**config.mk**
```make
export PLATFORM = ihp-sg13g2
export DESIGN_NAME = parity_gen_fifo
export DESIGN_NICKNAME = d
export VERILOG_FILES = /design/src/rtl/parity_pkg.sv /design/src/rtl/parity_fifo_mem.sv /design/src/rtl/parity_gen_fifo.sv
export SDC_FILE = /design/constraint.sdc
export NUM_CORES = 1
export LEC_CHECK = 0
export ABC_AREA = 1
export BUFFER_PORTS_ARGS = -buffer_cell sg13g2_buf_2
export CAP_MARGIN = 30
export CELL_PAD_IN_SITES_DETAIL_PLACEMENT = 1
export CELL_PAD_IN_SITES_GLOBAL_PLACEMENT = 1
export CORE_ASPECT_RATIO = 1.2
export CORE_MARGIN = 25
export CORE_UTILIZATION = 45
export DETAILED_ROUTE_END_ITERATION = 8
export PLACE_DENSITY_LB_ADDON = 0.1
export SYNTH_ARGS = -nofsm -noshare
export SYNTH_HDL_FRONTEND = slang
export SYNTH_SLANG_ARGS = --single-unit
```
**constraint.sdc**
```tcl
create_clock -name clk -period 1.1 [get_ports clk]
set_input_delay 0.11 -clock clk [delete_from_list [all_inputs] [get_ports clk]]
set_output_delay 0.11 -clock clk [all_outputs]
set_load 0.05 [all_outputs]
```
**src/rtl/parity_pkg.sv**
```systemverilog
// Shared types and helpers for the parity-generating FIFO: the stored frame
// layout, the parity-sense constants and the parity function.
package parity_pkg;

    localparam int DATA_W  = 4;
    localparam int FRAME_W = DATA_W + 1;

    localparam logic PAR_EVEN = 1'b0;
    localparam logic PAR_ODD  = 1'b1;

    typedef struct packed {
        logic [DATA_W-1:0] data;
        logic              par;
    } frame_t;

    // With odd sense the parity bit makes the total number of ones odd.
    function automatic logic calc_parity(input logic [DATA_W-1:0] data, input logic odd);
        return (^data) ^ odd;
    endfunction

endpackage

```
**src/rtl/parity_fifo_mem.sv**
```systemverilog
// DEPTH x frame register array: synchronous write port, asynchronous read port.
// Contents are deliberately not reset; the top masks reads with out_valid.
module parity_fifo_mem
    import parity_pkg::*;
#(
    parameter int DEPTH = 4
) (
    input  logic                     clk,
    input  logic                     wr_en,
    input  logic [$clog2(DEPTH)-1:0] wr_addr,
    input  frame_t                   wr_data,
    input  logic [$clog2(DEPTH)-1:0] rd_addr,
    output frame_t                   rd_data
);

    frame_t mem_q [DEPTH];
    frame_t mem_d [DEPTH];

    always_comb begin
        mem_d = mem_q;
        if (wr_en) begin
            mem_d[wr_addr] = wr_data;
        end
    end

    always_ff @(posedge clk) begin
        mem_q <= mem_d;
    end

    assign rd_data = mem_q[rd_addr];

endmodule

```
**src/rtl/parity_gen_fifo.sv**
```systemverilog
// FIFO that appends a parity bit to each pushed nibble and presents the head
// frame as individual a,b,c,d,p bits. Defining PARITY_ERR_INJ_EN adds an
// err_inj input that inverts the stored parity bit of the pushed nibble.
module parity_gen_fifo
    import parity_pkg::*;
#(
    parameter int DEPTH = 4,
    parameter int ODD   = 0
) (
    input  logic                   clk,
    input  logic                   rst,
    input  logic                   in_valid,
    output logic                   in_ready,
    input  logic [3:0]             in_data,
    output logic                   out_valid,
    input  logic                   out_ready,
    output logic                   a,
    output logic                   b,
    output logic                   c,
    output logic                   d,
    output logic                   p,
    output logic [$clog2(DEPTH):0] count
`ifdef PARITY_ERR_INJ_EN
    ,
    input  logic                   err_inj
`endif
);

    localparam int AW = $clog2(DEPTH);
    localparam logic [AW:0] FULL_CNT = DEPTH[AW:0];
    localparam logic PAR_SENSE = (ODD != 0) ? PAR_ODD : PAR_EVEN;

    logic [AW-1:0] wr_ptr_q, wr_ptr_d;
    logic [AW-1:0] rd_ptr_q, rd_ptr_d;
    logic [AW:0]   count_q, count_d;

    logic   push;
    logic   pop;
    logic   inj;
    frame_t wr_frame;
    frame_t head;

    // in_ready looks only at count, so a full FIFO refuses a push even while popping.
    assign in_ready  = (count_q != FULL_CNT);
    assign out_valid = (count_q != '0);
    assign push      = in_valid && in_ready;
    assign pop       = out_valid && out_ready;
    assign count     = count_q;

`ifdef PARITY_ERR_INJ_EN
    assign inj = err_inj;
`else
    assign inj = 1'b0;
`endif

    always_comb begin
        wr_frame.data = in_data;
        wr_frame.par  = calc_parity(in_data, PAR_SENSE) ^ inj;
    end

    // Pointers are exactly AW bits so they wrap modulo DEPTH on their own.
    always_comb begin
        wr_ptr_d = wr_ptr_q;
        rd_ptr_d = rd_ptr_q;
        count_d  = count_q;
        if (push) begin
            wr_ptr_d = wr_ptr_q + 1'b1;
        end
        if (pop) begin
            rd_ptr_d = rd_ptr_q + 1'b1;
        end
        case ({push, pop})
            2'b10:   count_d = count_q + 1'b1;
            2'b01:   count_d = count_q - 1'b1;
            default: count_d = count_q;
        endcase
    end

    always_ff @(posedge clk or posedge rst) begin
        if (rst) begin
            wr_ptr_q <= '0;
            rd_ptr_q <= '0;
            count_q  <= '0;
        end else begin
            wr_ptr_q <= wr_ptr_d;
            rd_ptr_q <= rd_ptr_d;
            count_q  <= count_d;
        end
    end

    parity_fifo_mem #(
        .DEPTH(DEPTH)
    ) u_mem (
        .clk    (clk),
        .wr_en  (push),
        .wr_addr(wr_ptr_q),
        .wr_data(wr_frame),
        .rd_addr(rd_ptr_q),
        .rd_data(head)
    );

    // Masking by out_valid hides unreset storage and forces zeros under reset.
    assign {a, b, c, d} = head.data & {4{out_valid}};
    assign p            = head.par & out_valid;

endmodule

```
==> out/metrics.cfg, run 1 <==
[status]
status = completed

[clocking]
cts.clk_slew.worst_paths_ns = 0.05
clockBufferDepth = 2
cts_tree = built
clock_latency_ns = 0.20
cts_buffers = 5
ctsHtreeMaxLevel = 2
cts_root_buffer = buf_4
holdBufCountCts = 0
cts.sinks = 27

[route]
wirelength_mm = 4.83
vias = 1171
drt_iter0_drc = 59
drc = 0
post_drt_wl_per_cell_um = 22.6
via_per_inst = 5.47
detail-route-antenna-nets = 0
firstDrtPassIters = 4

[hold_path]
worstHoldEndpoint = wr_ptr_q[0]$_DFFE_PP0P_
min_path_type = in -> reg
whs_path_depth = 3
worstHoldStart = in_valid

[setup_path]
ff2ff_path_depth = 6
crit_required_ns = 1.17
worstSetupPathType = reg -> reg
crit_top_cell = buf_1
timing.rr.end = u_mem.mem_q[19]$_DFFE_PP_
cp-end-kind = flop
rr_startpoint = count[0]$_DFFE_PP0P_
crit_path_max_incr_delay_ns = 0.23
cpMaxStageDelayCell = dfrbpq_2
cp_max_fo = 7
critPathLaunchType = flop
reg2reg_slack_ns = 0.04
path_cells = nor2_2, buf_1, a21oi_2, nand3_1, buf_1, o21ai_1
cp.arrival_ns = 1.13

[place]
port-buffer-count = 17
dpl.cell_count = 202
place_congestion = 0.494
dpl.hpwl_mm = 3.83

[die]
ios = 18
core_area_um2 = 5330
initial_utilization_pct = 46.4
die_h_um = 131
dieArea_um2 = 15400
die_w_um = 118
n_tap_cell = 0
rows = 21

[layout]
synthToLayoutAreaGrowth_pct = 23.7
diodes = 0
drive_gt1_share_pct = 22.9
nets = 221
stdcell_count = 214
multiInputGateArea_um2 = 1010
fin_util_pct = 57.3
regArea_um2 = 1330
num-fill-cells = 376

[pwr]
pwr-share-comb_pct = 44.3
clockPowerShare_pct = 8.8
p_int_w = 0.00297
ir_worst_vdd_mv = 9.32
switching_share_pct = 35.0
p_leak_nw = 137
power.density_nw_per_um2 = 1500
power.switching_w = 0.00160
p_seq_share_pct = 47.0

[global_routing]
grt_first_pass_wirelength_mm = 7.75
grtUsageTotal_pct = 4.52
grt_max_degree = 9
antenna_found_initial = 0
first_global_vias = 1246
overflow = 0

[synth]
synth_cells = 161
syn_area_per_cell_um2 = 15.4
ys_warn_count = 1
synth_seq_cells = 27
yosysSeqAreaShare_pct = 53.5
yosys.cell_types.count = 18
synth_area_um2 = 2470

[sta]
post-route-min-period_ns = 1.06
fmax_mhz = 941
hold_slack_ns = 0.154
skew_ns = 0.00484
relSlewSlack_pct = 91.3
drv_fanout = 0
period_share_pct = 96.6
rsz0062_at_grt = true
finalHoldViolations = 0
final-setup-viol-count = 0
final-max-slew-violation-count = 0
worstMarginPinSlew_ns = 0.217

[job]
drv_cap = 0

-- logic make-up after synthesis --
| logic type | Yosys count | share of synthesized area [%] |
|---|---|---|
| and+or+nand+nor | 57 | 19.4 |
| AOI/OAI and AO/OA | 41 | 15.4 |
| DFF | 27 | 53.5 |
| buffers and inverters | 27 | 6.75 |
| xor gates and xnor gates | 8 | 4.70 |
| other | 1 | 0.293 |
-- cell type report --
class / count / area share (%)
clock buffers: 7 / 2.85
tie cells: 20 / 4.74
clock inverters: 1 / 0.178
repair buffers: 30 / 11.1
multi-input cells: 106 / 33.1
inverters: 23 / 4.63
flip-flops and latches: 27 / 43.4
-- cells in the mapped netlist, drive strengths merged --
cell | n | area [µm²]
a21oi | 18 | 169
inv | 23 | 125
tiehi | 1 | 7.26
nand2b | 8 | 72.6
a21o | 1 | 12.7
nand2 | 29 | 229
nand3 | 11 | 99.8
dfrbpq | 27 | 1320
xnor2 | 7 | 102
buf | 4 | 41.7
nand3b | 1 | 12.7
nor2 | 8 | 65.3
xor2 | 1 | 14.5
o21ai | 22 | 200
-- worst max-delay path by stage --
stage	start	to	slack, ns	cells after the start
2_1_floorplan	count[2]$_DFFE_PP0P_	a	0.005	4
3_3_place_gp	count[0]$_DFFE_PP0P_	u_mem.mem_q[1]$_DFFE_PP_	0.11	7
3_5_place_dp	count[0]$_DFFE_PP0P_	u_mem.mem_q[3]$_DFFE_PP_	0.02	7
4_1_cts	rd_ptr_q[0]$_DFFE_PP0P_	b	-0.004	6
5_1_grt	count[0]$_DFFE_PP0P_	u_mem.mem_q[19]$_DFFE_PP_	-0.05	6
6_report	count[0]$_DFFE_PP0P_	u_mem.mem_q[19]$_DFFE_PP_	0.04	6
-- cell usage in the layout (no fill, tap or decap) --
| cell | instances |
|---|---|
| dfrbpq_1 | 24 |
| nand2_1 | 23 |
| o21ai_1 | 22 |
| inv_1 | 21 |
| tiehi | 20 |
| buf_2 | 15 |
| a21oi_1 | 11 |
| nand3_1 | 11 |
| buf_4 | 9 |
| buf_1 | 9 |
| nand2b_1 | 8 |
| a21oi_2 | 7 |
| xnor2_1 | 7 |
| nand2_2 | 6 |
| nor2_1 | 6 |
| buf_8 | 4 |
| inv_4 | 3 |
| dfrbpq_2 | 3 |
| nor2_2 | 2 |
| nand3b_1 | 1 |
| a21o_1 | 1 |
| xor2_1 | 1 |
-- what timing repair did --
action,CTS,global route
gates resized for setup,9,13
pin swaps,0,6
setup buffers,0,4
setup endpoints to repair,6,10
-- registers in the layout (all words and copies together), names as in the netlist --
signal       flops
count            3
u_mem.mem_q     20
wr_ptr_q         2
rd_ptr_q         2
-- per-stage QoR --
step                power (W)  TNS [ns]  setup slack, ns  instance area, µm²
detailed placement    0.00390         0           0.0196                2830
finish                0.00457         0           0.0374                3060
global route          0.00486    -0.180          -0.0495                3060
CTS                   0.00444  -0.00395         -0.00395                2970
floorplan             0.00339         0          0.00529                2650
global placement      0.00384         0            0.108                2830
-- critical path: cells and delay by family (launching register included) --
kind | cells | cell delay (ns)
simple gates | 2 | 0.26
compound gates | 2 | 0.21
buf+inv | 2 | 0.24
flops | 1 | 0.23
-- power groups by stage --
stage          clock [W]  combinational, W  sequential, W
2_1_floorplan          0           0.00120        0.00219
3_3_place_gp           0           0.00170        0.00214
3_5_place_dp           0           0.00175        0.00215
4_1_cts         0.000417           0.00188        0.00214
5_1_grt         0.000456           0.00222        0.00218
6_report        0.000401           0.00203        0.00215
-- layer usage --
metal | up-vias | routed length [µm] | track usage, %
Metal3 | 16 | 2080 | 6.93
Metal4 | 0 | 55 | 0
Metal2 | 534 | 2690 | 11.7
Metal1 | 621 | - | -
Metal5 | - | 0 | 0
No activity file was read; power rests on OpenSTA's default activity.
==> run 2: changes to the inputs <==
--- a/config.mk
+++ b/config.mk
@@ -6,15 +6,16 @@
 export NUM_CORES = 1
 export LEC_CHECK = 0
 export ABC_AREA = 1
-export BUFFER_PORTS_ARGS = -buffer_cell sg13g2_buf_2
+export BUFFER_PORTS_ARGS = -buffer_cell sg13g2_buf_1
 export CAP_MARGIN = 30
 export CELL_PAD_IN_SITES_DETAIL_PLACEMENT = 1
 export CELL_PAD_IN_SITES_GLOBAL_PLACEMENT = 1
 export CORE_ASPECT_RATIO = 1.2
 export CORE_MARGIN = 25
-export CORE_UTILIZATION = 45
+export CORE_UTILIZATION = 48
 export DETAILED_ROUTE_END_ITERATION = 8
 export PLACE_DENSITY_LB_ADDON = 0.1
+export REMOVE_ABC_BUFFERS = 1
 export SYNTH_ARGS = -nofsm -noshare
 export SYNTH_HDL_FRONTEND = slang
 export SYNTH_SLANG_ARGS = --single-unit
==> constraint.sdc (replaced) <==
create_clock -name clk -period 1.25 [get_ports clk]
set_input_delay 0.125 -clock clk [delete_from_list [all_inputs] [get_ports clk]]
set_output_delay 0.125 -clock clk [all_outputs]
set_load 0.05 [all_outputs]
==> run 2 against run 1 <==
Worst hold slack improved by 0.016 ns. Setup slack improved by 0.082 ns. First-iteration DRC count fell by 15%. Highest routed layer unchanged.
==> out/metrics.cfg, run 2 (synthesized netlist as in run 1, its figures left out) <==
[sta]
relSlewSlack_pct = 90.7  ; was 91.3%
finalSetupTns_ns = 0  ; unchanged
final-max-slew-violation-count = 0  ; unchanged
skew_ns = 0.00315  ; was 0.00484 ns
finalHoldViolations = 0  ; unchanged
worstMarginPinSlew_ns = 0.233  ; was 0.217 ns
period_share_pct = 90.4
rsz0062_at_grt = false  ; was true
fmax_mhz = 885
post-route-min-period_ns = 1.13
drv_fanout = 0  ; unchanged
final-setup-viol-count = 0  ; unchanged

[global_routing]
gr-usage-metal2_pct = 12.0  ; was 11.7%
top_usage_layer = Metal2  ; unchanged
grt_first_pass_wirelength_mm = 7.21  ; was 7.75 mm
overflow = 0  ; unchanged
grt_use_metal3_pct = 6.39  ; was 6.93%
metal4_usage_pct = 0.0649  ; was 0%
grt_max_degree = 9  ; unchanged
grtUsageTotal_pct = 4.42  ; was 4.52%
first_global_vias = 1182  ; was 1,246
antenna_found_initial = 0  ; unchanged

[route]
drt_iter0_drc = 50  ; was 59
detail-route-antenna-nets = 0  ; unchanged
post_drt_wl_per_cell_um = 22.1  ; was 22.6 µm
drc = 0  ; unchanged
wirelength_mm = 4.60  ; was 4.83 mm
firstDrtPassIters = 4  ; unchanged
via_per_inst = 5.29  ; was 5.47
vias = 1101  ; was 1,171

[layout]
largest_register_ffs = 20  ; unchanged
nets = 217  ; was 221
stdcell_count = 208  ; was 214
final_cell_mix = 27 x dfrbpq_1, 23 x nand2_1, 22 x inv_1, 22 x o21ai_1  ; was 24 x dfrbpq_1, 23 x nand2_1, 22 x o21ai_1
largest_register = u_mem.mem_q  ; unchanged
synthToLayoutAreaGrowth_pct = 17.2  ; was 23.7%
drive_gt1_share_pct = 10.6  ; was 22.9%
final_common_cell = dfrbpq_1  ; unchanged
diodes = 0  ; unchanged

[setup_path]
cp_max_fo = 8  ; was 7
crit_required_ns = 1.12  ; was 1.17 ns
critPathLaunchType = flop  ; unchanged
cp-end-kind = output port  ; was flop
worstSetupPathType = reg -> out  ; was reg -> reg
cp.arrival_ns = 1.01  ; was 1.13 ns

[die]
n_tap_cell = 0  ; unchanged
rows = 20  ; was 21
core_area_um2 = 4900  ; was 5330 µm²
die_w_um = 116  ; was 118 µm
die_h_um = 129  ; was 131 µm
ios = 18  ; unchanged
initial_utilization_pct = 50.5  ; was 46.4%
dieArea_um2 = 14900  ; was 15,400 µm²

[clocking]
clock_latency_ns = 0.20  ; about the same
cts_root_buffer = buf_4  ; unchanged
cts_tree = built  ; unchanged
cts_buffers = 5  ; unchanged
post-cts-setup-buffer-count = 0  ; unchanged
cts.clk_slew.worst_paths_ns = 0.05  ; about the same
cts.sinks = 27  ; unchanged
ctsHtreeMaxLevel = 2  ; unchanged
clockBufferDepth = 2  ; unchanged

[pwr]
ir_worst_vdd_mv = 9.07  ; was 9.32 mV
power.density_nw_per_um2 = 1300  ; was 1500 nW/µm²
p_leak_nw = 116  ; was 137 nW

[place]
place_congestion = 0.462  ; was 0.494
port-buffer-count = 17  ; unchanged
dpl.hpwl_mm = 3.63  ; was 3.83 mm
dpl.cell_count = 202  ; unchanged

[status]
status = completed  ; unchanged

[hold_path]
min_path_type = in -> reg  ; unchanged

[job]
drv_cap = 0  ; unchanged

## run 2: metal layers
layer / vias to the layer above / routed length [µm] / share of wire (%)
Metal2: 476 / 2680 / 58
Metal1: 611 / - / -
Metal3: 14 / 1870 / 41
Metal5: - / 0 / 0
Metal4: 0 / 46 / 1.0
## run 2: area by class of cell
class                           count  area (µm²)
Clock buffer                        5        72.6
Multi-Input combinational cell    106         980
Timing Repair Buffer               26         243
Fill cell                         340        2000
Clock inverter                      1        5.44
Sequential cell                    27        1320
Inverter                           23         129
Tie cell                           20         145
## run 2: final timing paths
| check | from | to | slack (ns) | depth (start not counted) |
|---|---|---|---|---|
| setup / recovery | rd_ptr_q[0]$_DFFE_PP0P_ | b | 0.12 | 6 |
| setup reg to reg | count[0]$_DFFE_PP0P_ | u_mem.mem_q[0]$_DFFE_PP_ | 0.14 | 8 |
| min in group asynchronous | rst | wr_ptr_q[0]$_DFFE_PP0P_ | 0.28 | 2 |
| hold reg to reg | wr_ptr_q[0]$_DFFE_PP0P_ | wr_ptr_q[0]$_DFFE_PP0P_ | 0.29 | 1 |
| hold / removal | in_valid | wr_ptr_q[0]$_DFFE_PP0P_ | 0.17 | 3 |
| max in group asynchronous | rst | rd_ptr_q[0]$_DFFE_PP0P_ | 0.94 | 2 |
## run 2: timing repair
action / in CTS / in global routing
resized for setup: 2 / 4
hold buffers: 0 / 0
endpoints found under the setup margin: 2 / 5
## run 2: worst max-delay path, cell delays in order (launching register included)
cell	delay, ns
dfrbpq_1	0.20
inv_2	0.08
buf_1	0.13
nand2b_1	0.06
nand3_1	0.08
a21oi_1	0.13
buf_8	0.12
## run 2: stage by stage
stage	utilization [%]	area (µm²)	hold slack (ns)	setup WS, ns	power (W)
global placement	57.3	2810	0.274	0.222	0.00339
global route	59.1	2900	0.178	0.000535	0.00400
CTS	59.0	2890	0.167	0.0343	0.00381
floorplan	-	2570	0.258	-0.0812	0.00288
finish	59.1	2900	0.170	0.120	0.00377
detailed placement	57.3	2810	0.276	0.163	0.00345
## run 2: where the power goes
| part | total, W | switching, W | internal (W) |
|---|---|---|---|
| Clock | 0.000340 | 0.000189 | 0.000151 |
| Sequential | 0.00187 | 0.000149 | 0.00172 |
| Combinational | 0.00156 | 0.000993 | 0.000570 |
==> run 3: changes to the inputs <==
--- a/config.mk
+++ b/config.mk
@@ -10,8 +10,7 @@
 export CAP_MARGIN = 30
 export CELL_PAD_IN_SITES_DETAIL_PLACEMENT = 1
 export CELL_PAD_IN_SITES_GLOBAL_PLACEMENT = 1
-export CORE_ASPECT_RATIO = 1.2
-export CORE_MARGIN = 25
+export CORE_MARGIN = 20
 export CORE_UTILIZATION = 48
 export DETAILED_ROUTE_END_ITERATION = 8
 export PLACE_DENSITY_LB_ADDON = 0.1
==> run 3 against run 2 <==
Non-clock buffer count is the same. Cell area shrank 1.4%. Via count grew 3.3%. Routed wire length grew 0.89%. Setup slack lost 0.027 ns. Largest cell class unchanged. Highest routed layer unchanged.
==> out/metrics.cfg, run 3 (synthesized netlist as in run 1, its figures left out) <==
[status]
status = completed  ; unchanged

[layout]
stdcell_count = 208  ; unchanged
nets = 217  ; unchanged
largest_register = u_mem.mem_q  ; unchanged
synthToLayoutAreaGrowth_pct = 15.6  ; was 17.2%
final_cell_mix = 27 x dfrbpq_1, 24 x nand2_1, 22 x inv_1, 22 x o21ai_1, 20 x tiehi  ; was 27 x dfrbpq_1, 23 x nand2_1, 22 x inv_1, 22 x o21ai_1
drive_gt1_share_pct = 10.6  ; unchanged
final_common_cell = dfrbpq_1  ; unchanged
largest_register_ffs = 20  ; unchanged
diodes = 0  ; unchanged

[setup_path]
worst-path-buf-inv = 1  ; was 3
cp.arrival_ns = 1.22  ; was 1.01 ns
critPathLaunchType = flop  ; unchanged
critical-path-top-delay-family = simple AND/OR/NAND/NOR gates  ; was buffers and inverters
cpMaxStageDelayCell = dfrbpq_1  ; unchanged
crit_path_max_incr_delay_ns = 0.24  ; was 0.20 ns
cp_max_fo = 8  ; unchanged
crit_top_cell = nand2_2
worstSetupPathType = reg -> reg  ; was reg -> out
crit_required_ns = 1.31  ; was 1.12 ns
cp-end-kind = flop  ; was output port
path_cells = nor2_2, nand2_2, nand2_2, nor2_2, nand2_2, buf_1, nand2_1, o21ai_1  ; was inv_2, buf_1, nand2b_1, nand3_1, a21oi_1, buf_8

[sta]
skew_ns = 0.00276  ; was 0.00315 ns
fmax_mhz = 864  ; was 885 MHz
final-max-slew-violation-count = 0  ; unchanged
rsz0062_at_grt = true  ; was false
final-setup-viol-count = 0  ; unchanged
post-route-min-period_ns = 1.16  ; was 1.13 ns
finalHoldViolations = 0  ; unchanged
relSlewSlack_pct = 91.2  ; was 90.7%
drv_fanout = 0  ; unchanged
period_share_pct = 92.5  ; was 90.4%
finalSetupTns_ns = 0  ; unchanged
worstMarginPinSlew_ns = 0.222  ; was 0.233 ns
hold_slack_ns = 0.173  ; was 0.170 ns
timing.final.ws_setup_ns = 0.0932  ; was 0.120 ns

[die]
initial_utilization_pct = 50.8  ; was 50.5%
core_area_um2 = 4870  ; was 4900 µm²
ios = 18  ; unchanged
die_w_um = 112  ; was 116 µm
dieArea_um2 = 12500  ; was 14,900 µm²
rows = 18  ; was 20
n_tap_cell = 0  ; unchanged
die_h_um = 112  ; was 129 µm

[pwr]
p_seq_share_pct = 51.4  ; was 49.6%
switching_share_pct = 35.9  ; was 35.3%
power.density_nw_per_um2 = 1280  ; was 1300 nW/µm²
power.total_w = 0.00365  ; was 0.00377 W
pwr-share-comb_pct = 39.5  ; was 41.4%
power.switching_w = 0.00131  ; was 0.00133 W
ir_worst_vdd_mv = 8.97  ; was 9.07 mV
p_int_w = 0.00234  ; was 0.00244 W
clockPowerShare_pct = 9.1  ; was 9.0%
p_leak_nw = 113  ; was 116 nW

[route]
wl_metal4_um = 75  ; was 46 µm
drt_iter0_drc = 58  ; was 50
wirelength_mm = 4.64  ; was 4.60 mm
via_per_inst = 5.47  ; was 5.29
wl_metal3_mm = 1.78  ; was 1.87 mm
firstDrtPassIters = 4  ; unchanged
vias = 1137  ; was 1,101
drc = 0  ; unchanged
wl_metal2_mm = 2.79  ; was 2.68 mm
detail-route-antenna-nets = 0  ; unchanged
post_drt_wl_per_cell_um = 22.3  ; was 22.1 µm

[global_routing]
metal4_usage_pct = 0  ; was 0.0649%
grt_first_pass_wirelength_mm = 7.39  ; was 7.21 mm
first_global_vias = 1206  ; was 1,182
grtUsageTotal_pct = 5.51  ; was 4.42%
grt_use_metal3_pct = 7.48  ; was 6.39%
overflow = 0  ; unchanged
antenna_found_initial = 0  ; unchanged
top_usage_layer = Metal2  ; unchanged
grt_max_degree = 9  ; unchanged
gr-usage-metal2_pct = 15.7  ; was 12.0%

[clocking]
holdBufCountCts = 0  ; unchanged
cts_buffers = 5  ; unchanged
cts.sinks = 27  ; unchanged
cts.clk_slew.worst_paths_ns = 0.05  ; about the same
clockBufferDepth = 2  ; unchanged
post-cts-setup-buffer-count = 0  ; unchanged
ctsHtreeMaxLevel = 2  ; unchanged
clock_latency_ns = 0.19  ; was 0.20 ns
cts_tree = built  ; unchanged
cts_root_buffer = buf_4  ; unchanged

[place]
place_congestion = 0.467  ; was 0.462
dpl.cell_count = 202  ; unchanged
port-buffer-count = 17  ; unchanged
pre_cts_slack_ns = 0.127  ; was 0.163 ns
dpl.hpwl_mm = 3.68  ; was 3.63 mm

[job]
drv_cap = 0  ; unchanged

[hold_path]
min_path_type = in -> reg  ; unchanged

run 3: changes by cell type in the layout (fill, tap and decap cells not counted):
cell	previous run	this run
nand2_2	6	5
buf_1	20	19
nand2_1	23	24
buf_2	3	6
buf_4	5	6
buf_8	3	0
run 3: stage by stage:
step | util [%] | cell area (µm²)
after floorplan | - | 2570
after global placement | 56.7 | 2760
after detailed placement | 56.7 | 2760
after CTS | 58.4 | 2840
after global routing | 58.7 | 2860
final | 58.7 | 2860
run 3: power groups by stage:
| stage | Sequential, W | Combinational, W | Clock (W) |
|---|---|---|---|
| after floorplan | 0.00193 | 0.000948 | 0 |
| after global placement | 0.00188 | 0.00135 | 0 |
| after detailed placement | 0.00189 | 0.00140 | 0 |
| after CTS | 0.00188 | 0.00142 | 0.000341 |
| after global routing | 0.00191 | 0.00159 | 0.000371 |
| final | 0.00188 | 0.00144 | 0.000330 |
run 3: what timing repair did:
item                       CTS  global route
resized for setup            2             7
cloned                       0             0
setup endpoints to repair    5             5
run 3: path summary, 6_finish.rpt:
kind / startpoint / end / slack (ns) / depth (start not counted)
worst max-delay path: count[0]$_DFFE_PP0P_ / u_mem.mem_q[12]$_DFFE_PP_ / 0.09 / 8
worst min-delay path: out_ready / rd_ptr_q[0]$_DFFE_PP0P_ / 0.17 / 3
worst max register to register: count[0]$_DFFE_PP0P_ / u_mem.mem_q[12]$_DFFE_PP_ / 0.09 / 8
worst min register to register: u_mem.mem_q[15]$_DFFE_PP_ / u_mem.mem_q[15]$_DFFE_PP_ / 0.29 / 2
max in group asynchronous: rst / rd_ptr_q[1]$_DFFE_PP0P_ / 0.92 / 2
min in group asynchronous: rst / wr_ptr_q[0]$_DFFE_PP0P_ / 0.30 / 2
run 3: area by class of cell:
| type | count | area, µm² |
|---|---|---|
| fillers | 356 | 2010 |
| flip-flops and latches | 27 | 1320 |
| multi-input cells | 106 | 976 |
| repair buffers | 26 | 207 |
| tie cells | 20 | 145 |
| inverters | 23 | 129 |
| clock buffers | 5 | 72.6 |
| clock inverters | 1 | 5.44 |
run 3: routing by layer:
metal   vias up  part of all wire [%]
Metal1      614                     -
Metal3       15                    38
Metal4        0                   1.6
Metal5        -                     0
Metal2      508                    60
run 3: worst reg2reg max path, delay by kind of cell (launching register included):
kind	cells	stage delay, ns
buffers and inverters	1	0.20
AOI/OAI and AO/OA	1	0.05
DFF	1	0.24
and+or+nand+nor	6	0.54
